File: config.mk
export PLATFORM = asap7
export DESIGN_NAME = decoder_scan_n
export DESIGN_NICKNAME = d
export VERILOG_FILES = /design/src/rtl/decoder_pkg.sv /design/src/rtl/decoder_onehot.sv /design/src/rtl/decoder_scan_n.sv
export SDC_FILE = /design/constraint.sdc
export NUM_CORES = 1
export LEC_CHECK = 0
export BUFFER_PORTS_ARGS = -buffer_cell BUFx2_ASAP7_75t_R
export CAP_MARGIN = 20
export CORE_MARGIN = 1
export CORE_UTILIZATION = 45
export CORNER = WC
export DETAILED_ROUTE_END_ITERATION = 12
export MAX_ROUTING_LAYER = M5
export PLACE_DENSITY = 0.66
export SETUP_SLACK_MARGIN = 50.0
export SYNTH_ARGS = -nofsm -noshare
export SYNTH_HDL_FRONTEND = slang
export SYNTH_SLANG_ARGS = --single-unit
File: constraint.sdc
# times in ps, capacitances in fF
create_clock -name clk -period 580 [get_ports clk]
set_clock_uncertainty 5 [all_clocks]
set_input_delay 58 -clock clk [delete_from_list [all_inputs] [get_ports clk]]
set_output_delay 58 -clock clk [all_outputs]
set_load 1 [all_outputs]
File: src/rtl/decoder_pkg.sv
// rtl/decoder_pkg.sv - shared types, mode constants and one-hot helper for decoder_scan_n
package decoder_pkg;

   typedef enum logic [1:0] {
      IDLE   = 2'd0,
      DIRECT = 2'd1,
      SCAN   = 2'd2
   } state_t;

   localparam logic MODE_DIRECT = 1'b0;
   localparam logic MODE_SCAN   = 1'b1;

   // Widest one-hot the helper can describe (IN_W up to 8).
   localparam int ONEHOT_MAX_W = 256;

   // Reference one-hot of an index; out-of-range indices give zero.
   function automatic logic [ONEHOT_MAX_W-1:0] onehot_of(input int unsigned idx);
      logic [ONEHOT_MAX_W-1:0] v;
      v = ONEHOT_MAX_W'(1) << idx;
      return v;
   endfunction

endpackage

File: src/rtl/decoder_onehot.sv
// rtl/decoder_onehot.sv - combinational binary-to-one-hot converter
module decoder_onehot
   import decoder_pkg::*;
#(
   parameter int IN_W = 4
) (
   input  logic [IN_W-1:0]    idx,
   output logic [2**IN_W-1:0] onehot
);

   localparam int OUT_W = 2**IN_W;

   // Single set bit at position idx.
   always_comb begin
      onehot = OUT_W'(1) << idx;
   end

endmodule

File: src/rtl/decoder_scan_n.sv
// rtl/decoder_scan_n.sv - registered N-to-2^N one-hot decoder with direct and scan modes (optional DECODER_XPROP_EN)
module decoder_scan_n
   import decoder_pkg::*;
#(
   parameter int IN_W    = 4,
   parameter int DWELL_W = 8
) (
   input  logic               clk,
   input  logic               rst_n,
   input  logic               mode,
   input  logic               in_valid,
   output logic               in_ready,
   input  logic [IN_W-1:0]    in,
   input  logic [DWELL_W-1:0] dwell,
   output logic [2**IN_W-1:0] out,
   output logic               out_valid,
   output logic [IN_W-1:0]    sel_idx,
   output logic               wrap
);

   localparam int              OUT_W   = 2**IN_W;
   localparam logic [IN_W-1:0] IDX_TOP = {IN_W{1'b1}};

   state_t             state_q;
   state_t             state_d;
   logic [IN_W-1:0]    idx_q;
   logic [IN_W-1:0]    idx_d;
   logic [DWELL_W-1:0] cnt_q;
   logic [DWELL_W-1:0] cnt_d;
   logic               valid_d;
   logic               wrap_d;
   logic               accept;
   logic [OUT_W-1:0]   onehot_d;

   // Handshake: requests are only taken while not walking.
   always_comb begin
      in_ready = (state_q != SCAN);
      accept   = in_valid & in_ready;
   end

   // Next-state: mode=0 during SCAN wins over any pending request.
   always_comb begin
      state_d = state_q;
      case (state_q)
         IDLE, DIRECT: begin
            if (accept) begin
               state_d = (mode == MODE_SCAN) ? SCAN : DIRECT;
            end
         end
         SCAN: begin
            if (mode == MODE_DIRECT) begin
               state_d = IDLE;
            end
         end
         default: state_d = IDLE;
      endcase
   end

   // Datapath next values: index, dwell counter, valid and wrap pulse.
   always_comb begin
      idx_d   = idx_q;
      cnt_d   = cnt_q;
      valid_d = out_valid;
      wrap_d  = 1'b0;
      case (state_q)
         IDLE, DIRECT: begin
            if (accept) begin
               idx_d   = in;
               valid_d = 1'b1;
               if (mode == MODE_SCAN) begin
                  cnt_d = dwell;
               end
            end
         end
         SCAN: begin
            if (mode == MODE_DIRECT) begin
               idx_d   = '0;
               cnt_d   = '0;
               valid_d = 1'b0;
            end else if (cnt_q == '0) begin
               // Dwell is re-sampled here so mid-scan changes apply from the next position.
               idx_d  = idx_q + IN_W'(1);
               cnt_d  = dwell;
               wrap_d = (idx_q == IDX_TOP);
            end else begin
               cnt_d = cnt_q - DWELL_W'(1);
            end
         end
         default: begin
            idx_d   = '0;
            cnt_d   = '0;
            valid_d = 1'b0;
         end
      endcase
   end

   decoder_onehot #(
      .IN_W (IN_W)
   ) u_onehot (
      .idx    (idx_d),
      .onehot (onehot_d)
   );

   // State register.
   always_ff @(posedge clk or negedge rst_n) begin
      if (!rst_n) begin
         state_q <= IDLE;
      end else begin
         state_q <= state_d;
      end
   end

   // Output and counter registers; out is forced to zero whenever not valid.
   always_ff @(posedge clk or negedge rst_n) begin
      if (!rst_n) begin
         idx_q     <= '0;
         cnt_q     <= '0;
         out       <= '0;
         out_valid <= 1'b0;
         wrap      <= 1'b0;
      end else begin
         idx_q     <= idx_d;
         cnt_q     <= cnt_d;
         out       <= valid_d ? onehot_d : '0;
         out_valid <= valid_d;
         wrap      <= wrap_d;
`ifdef DECODER_XPROP_EN
         // Simulation-only: an accepted unknown select poisons the outputs until a clean accept.
         if (accept && $isunknown(in)) begin
            idx_q     <= 'x;
            out       <= 'x;
            out_valid <= 1'bx;
         end
`endif
      end
   end

   assign sel_idx = idx_q;

endmodule

Word level (Yosys, flattened, before mapping)
Cells that the tools add are included.

Register bits after elaboration: 32. Input bits: 16. Output and inout port bits: 23. Logic and storage cells: 42.

$add $sub $neg: 2. Equal/unequal tests: 7. Shift-type cells: 1. Muxes and demuxes: 20. Bitwise gates (word level): 1. Reductions and logical operators: 5.

Operators with widths (number): two-way mux 8 bit (4); two-way mux 16 bit (1); case mux 8 bit (2 select lines) (1); left shift 1 x 4 -> 16 bit (first input constant) (1); two-way mux 4 bit (3); logical NOT 8 bit (1); != test 2 bit (second input constant) (4); case mux 4 bit (2 select lines) (1); subtractor 8 x 1 -> 8 bit (second input constant) (1); two-way mux 2 bit (3); two-way mux 1 bit (5); adder 4 x 1 -> 4 bit (second input constant) (1); == test 4 bit (second input constant) (1); case mux 2 bit (2 select lines) (1); AND reduction 2 bit (2); == test 2 x 1 -> 1 bit (second input constant) (1); == test 2 bit (second input constant) (1); logical NOT 2 bit (1); case mux 1 bit (2 select lines) (1); OR reduction 2 bit (1); AND 1 bit (1).

Longest topological paths before layout
Depth after elaboration: 6. Depth in mapped cells: 8. Depth with buffers taken out: 6.

Cells and area by module
Synthesis repeated with hierarchy kept, for this count alone.

Cells, all modules: 186. Area total of the unflattened synthesis: 27.542 µm².

Modules (own cells, without submodules): decoder_scan_n (times used 1, cells an instance 160, area an instance 24.188 µm², sequential area each 12.131 µm²); decoder_onehot (times used 1, cells an instance 26, area an instance 3.353 µm², sequential area each 0.000 µm²).

Worst setup path before layout
OpenSTA, ideal clock, no wires.

Kind: register to register. From: reg cnt_q[1]. To: reg out[0]. Library setup time: 36.8 ps. Arrival: 409.5 ps. Required time: 538.2 ps. Slack: 128.6 ps. Cell stages (with the launch flop): 7. Buffers on the path: 1. Clock period less this slack: 451.4 ps. Cells stage by stage: DFFASRHQNx1 AND5x2 AO31x2 AO32x1 BUFx6f OR4x2 NOR3x1.

Cells in the longest elaborated chain, start to end: 6.

RTL lines: start: declaration (RTL line decoder_scan_n.sv:28) `logic [DWELL_W-1:0] cnt_q;`; start signal: assignment (RTL line decoder_scan_n.sv:123) `cnt_q <= cnt_d;`; logical NOT 8 bit (RTL line decoder_scan_n.sv:80) `end else if (cnt_q == '0) begin`; two-way mux 4 bit (RTL line decoder_scan_n.sv:80); two-way mux 4 bit (RTL line decoder_scan_n.sv:76) `if (mode == MODE_DIRECT) begin`; case mux 4 bit (2 select lines) (RTL line decoder_scan_n.sv:65) `case (state_q)`; net idx_d[2] (RTL line decoder_scan_n.sv:27) `logic [IN_W-1:0] idx_d;`; left shift 1 x 4 -> 16 bit (RTL line decoder_onehot.sv:15) `onehot = OUT_W'(1) << idx;`; two-way mux 16 bit (RTL line decoder_scan_n.sv:124) `out <= valid_d ? onehot_d : '0;`; end signal: assignment (RTL line decoder_scan_n.sv:124); end: declaration (RTL line decoder_scan_n.sv:15) `output logic [2**IN_W-1:0] out,`.

The timed path passes the listed nets, and every way through them passes these cells. A chain may end at the register's enable or synchronous reset.

Final worst setup path
From: reg cnt_q[0]. To: reg out[0].

Cells in the longest elaborated chain, start to end: 6.

RTL lines (RTL line): logical NOT 8 bit (decoder_scan_n.sv:80); two-way mux 4 bit (decoder_scan_n.sv:80); two-way mux 4 bit (decoder_scan_n.sv:76); case mux 4 bit (2 select lines) (decoder_scan_n.sv:65); left shift 1 x 4 -> 16 bit (decoder_onehot.sv:15); two-way mux 16 bit (decoder_scan_n.sv:124).

Every way passes these cells.

==> run summary <==
STATUS
-----------------------------------------------------------------------------------------------
Outcome                                                                            complete, no violations

LOGIC SYNTHESIS
-----------------------------------------------------------------------------------------------
Most frequently used cell type in the post-synthesis netlist                              INVx1
Post-Syn Instances                                                                          187
Cell type with the largest total area after synthesis                               DFFASRHQNx1
Yosys top cell area share                                                                 0.457
Commonest cells in the netlist                                                     INVx1 (33), DFFASRHQNx1 (32), AND2x2 (19)
Async SR Flop Fraction                                                                     1.00
Number of synthesized register bits                                                          32
Synth warnings                                                                                1
Main flop type after synthesis                                                      DFFASRHQNx1
Synth Cell Area                                                                        26.5 µm²
Post-Synthesis Mean Instance Area                                                     0.142 µm²
Post-synthesis cell type count                                                               35
Proportion of synthesized chip area in sequential cells                                   0.457
Cells taking the most area after synthesis                                         DFFASRHQNx1 (46%), AND2x2 (6.3%), INVx1 (5.4%)

STA
-----------------------------------------------------------------------------------------------
Setup repair after global routing missed its margin                                       false
Transition time at the pin with the least slew margin                                    211 ps
Fmax                                                                                   2040 MHz
Setup tns final                                                                            0 ps
Number of hold-slack violations in the final timing report                                    0
Hold Slack                                                                              4.10 ps
Final critical-path share of the clock period                                             0.843
Shortest clock period the worst path allows after layout                                 489 ps
Slew margin rel.                                                                          0.339
Fin. max-slew vios                                                                            0
# setup viols final                                                                           0
Fin worst setup slack                                                                   90.9 ps

DIE
-----------------------------------------------------------------------------------------------
Site row count                                                                               28
Die Area                                                                               93.6 µm²
Core Footprint                                                                         57.6 µm²
# IOs                                                                                        39
Die width                                                                               9.68 µm
Starting density of the core                                                              0.461
Die H                                                                                   9.68 µm

GRT
-----------------------------------------------------------------------------------------------
Maximum number of pins on one net before global-route repair                                 33
Global-route usage over all layers                                                       0.0881
Leftover overflow at the end of global routing                                                0
First-pass GRT wire length                                                               785 µm
Number of global-route vias before repair                                                  1768

DETAILED ROUTING
-----------------------------------------------------------------------------------------------
Number of vias per cell                                                                    5.93
Number of optimization iterations in the first detailed-route pass                            2
Drt wl/cell                                                                             1.50 µm
Via Count                                                                                  1862
Count of nets left with antenna violations after detail routing                               0
Remaining design rule violation count                                                         0
Total length of routed wires                                                             470 µm
First-iteration detailed-routing DRC count                                                   31

MIN PATH
-----------------------------------------------------------------------------------------------
HP Class                                                                           input pin to asynchronous set/reset pin

CLOCK NETWORK
-----------------------------------------------------------------------------------------------
Number of buffers added by the clock tree synthesis step                                      5
Insertion delay to the later sink of the worst-skew pair                                  78 ps
Clock Root Buffer                                                                         BUFx2
Clock input transition at the sequential cells of the worst setup and hold paths          54 ps
Clock sink total                                                                             32
Clock tree from TritonCTS                                                                  done
H-tree depth                                                                                  2
Clk buf depth                                                                                 2
Post-cts gate resize count                                                                    0

POWER
-----------------------------------------------------------------------------------------------
Power Dens Cells                                                                    3630 nW/µm²
NetSw                                                                                   45.0 µW
Part of the total power dissipated in combinational logic                                 0.308
Internal portion of total power                                                         71.3 µW
Sequential Power Share                                                                    0.411
Clk network pwr share                                                                     0.282
Sw Share                                                                                  0.386
Static leakage                                                                           295 nW
IR Drop Worst-Case VDD                                                                0.00105 V

WORST SETUP PATH
-----------------------------------------------------------------------------------------------
Worst Setup End Kind                                                                  flip-flop
Data arrival, critical path                                                              529 ps
Critical path type                                                                 flip-flop to flip-flop
Type of origin of the critical path                                                   flip-flop
Required @ worst endpoint                                                                620 ps
Maximum fanout count along the critical path                                                 10

PLACEMENT
-----------------------------------------------------------------------------------------------
Final HPWL DP                                                                            360 µm
Cell area after placement                                                              31.2 µm²
Port Buffer Count                                                                            38
Worst setup timing slack at the placement stage                                          101 ps
RePlAce Congestion                                                                        0.564
Placed cell count                                                                           304

FINAL LAYOUT
-----------------------------------------------------------------------------------------------
Area added between synthesis and finish                                                   21.1%
Non-Filler Cell Area, Final                                                            32.1 µm²
Area taken by multi-input logic gates                                                  11.5 µm²
Sequential cell area                                                                   12.1 µm²
Filler Cells Inserted                                                                       321
Number of nets at the end of the flow                                                       273
Post-Layout Cell Count                                                                      314
Ratio of cells with drive above 1 in the final layout                                     0.349
# diodes                                                                                      0

RUN
-----------------------------------------------------------------------------------------------
Max Cap Viol                                                                                  0

[worst paths after layout]
path / cells after the start / startpoint / to / slack, ps
max in group asynchronous: 1 / rst_n / sel_idx[0]$_DFF_PN0_ / 511
min in group clk: 4 / dwell[4] / cnt_q[4]$_DFFE_PN0P_ / 17
setup reg to reg: 5 / cnt_q[0]$_DFFE_PN0P_ / out[0]$_DFF_PN0_ / 91
hold / removal: 1 / rst_n / cnt_q[7]$_DFFE_PN0P_ / 4
hold reg to reg: 1 / cnt_q[4]$_DFFE_PN0P_ / cnt_q[4]$_DFFE_PN0P_ / 91
setup / recovery: 5 / cnt_q[0]$_DFFE_PN0P_ / out[0]$_DFF_PN0_ / 91
[repair_timing]
item	in CTS	in global routing
hold buffers	2	0
hold endpoints to repair	2	0
setup buffers	0	0
[cell type report]
class | count | share of cell area
sequential | 32 | 0.378
multi-input combinational | 108 | 0.358
timing repair buffer | 41 | 0.0931
inverter | 37 | 0.0540
tap | 56 | 0.0508
tie | 32 | 0.0436
clock buffer | 6 | 0.0177
clock inverter | 2 | 0.00499
[cells by family (layout without fill, tap and decap cells)]
kind of cell / Yosys count / in the layout / synth area share
compound gates: 47 / 47 / 0.203
simple gates: 60 / 60 / 0.224
xor+xnor: 1 / 1 / 0.00605
buf+inv: 46 / 86 / 0.107
flops: 32 / 32 / 0.457
other cells: 1 / 32 / 0.00165
[placed cells by master (no fill, tap or decap), types with 3 or more instances in the layout]
cell type	netlist	routed
AND2x2	19	19
AND3x1	4	4
AND4x1	5	5
AO21x1	15	15
AO22x1	3	3
AO32x1	6	6
AOI21x1	3	3
BUFx2	2	46
DFFASRHQNx1	32	32
INVx1	33	33
INVx2	3	3
NAND2x1	10	10
NOR2x1	8	8
OA211x2	3	3
OA21x2	7	7
OAI21x1	3	3
OR3x1	3	3
TIEHIx1	1	32
[sequential cells by signal, summed over array words and instances (netlist names)]
signal and count:
wrap 1, out 16, sel_idx 4, cnt_q 8, state_q 2, out_valid 1
[per-layer routing]
layer / routed length (µm) / track usage / vias up
M1: - / - / 731
M2: 199 / 0.163 / 1005
M3: 210 / 0.124 / 105
M4: 39 / 0.0239 / 21
M5: 20 / 0.0230 / 0
M6: 0 / - / 0
M7: 0 / - / -
[worst max-delay path, cell delays in order, from the launching register on]
cell and delay (ps):
DFFASRHQNx1 136, AND5x2 98, NAND2x1 56, OA21x2 51
OR4x2 83, NOR3x1 25
[power groups by stage]
| stage | Combinational, mW | Clock (mW) | Sequential [mW] |
|---|---|---|---|
| finish | 0.0359 | 0.0328 | 0.0479 |
| global route | 0.0381 | 0.0347 | 0.0484 |
| CTS | 0.0360 | 0.0333 | 0.0479 |
| detailed placement | 0.0357 | 0 | 0.0491 |
| global placement | 0.0358 | 0 | 0.0490 |
| floorplan | 0.0325 | 0 | 0.0473 |
[metrics by stage]
step           power, mW  utilization
3_5_place_dp      0.0848        0.543
4_1_cts            0.117        0.558
5_1_grt            0.121        0.558
6_report           0.117        0.558
2_1_floorplan     0.0798            -
3_3_place_gp      0.0848        0.543
Power figures use the tool's default switching activity.
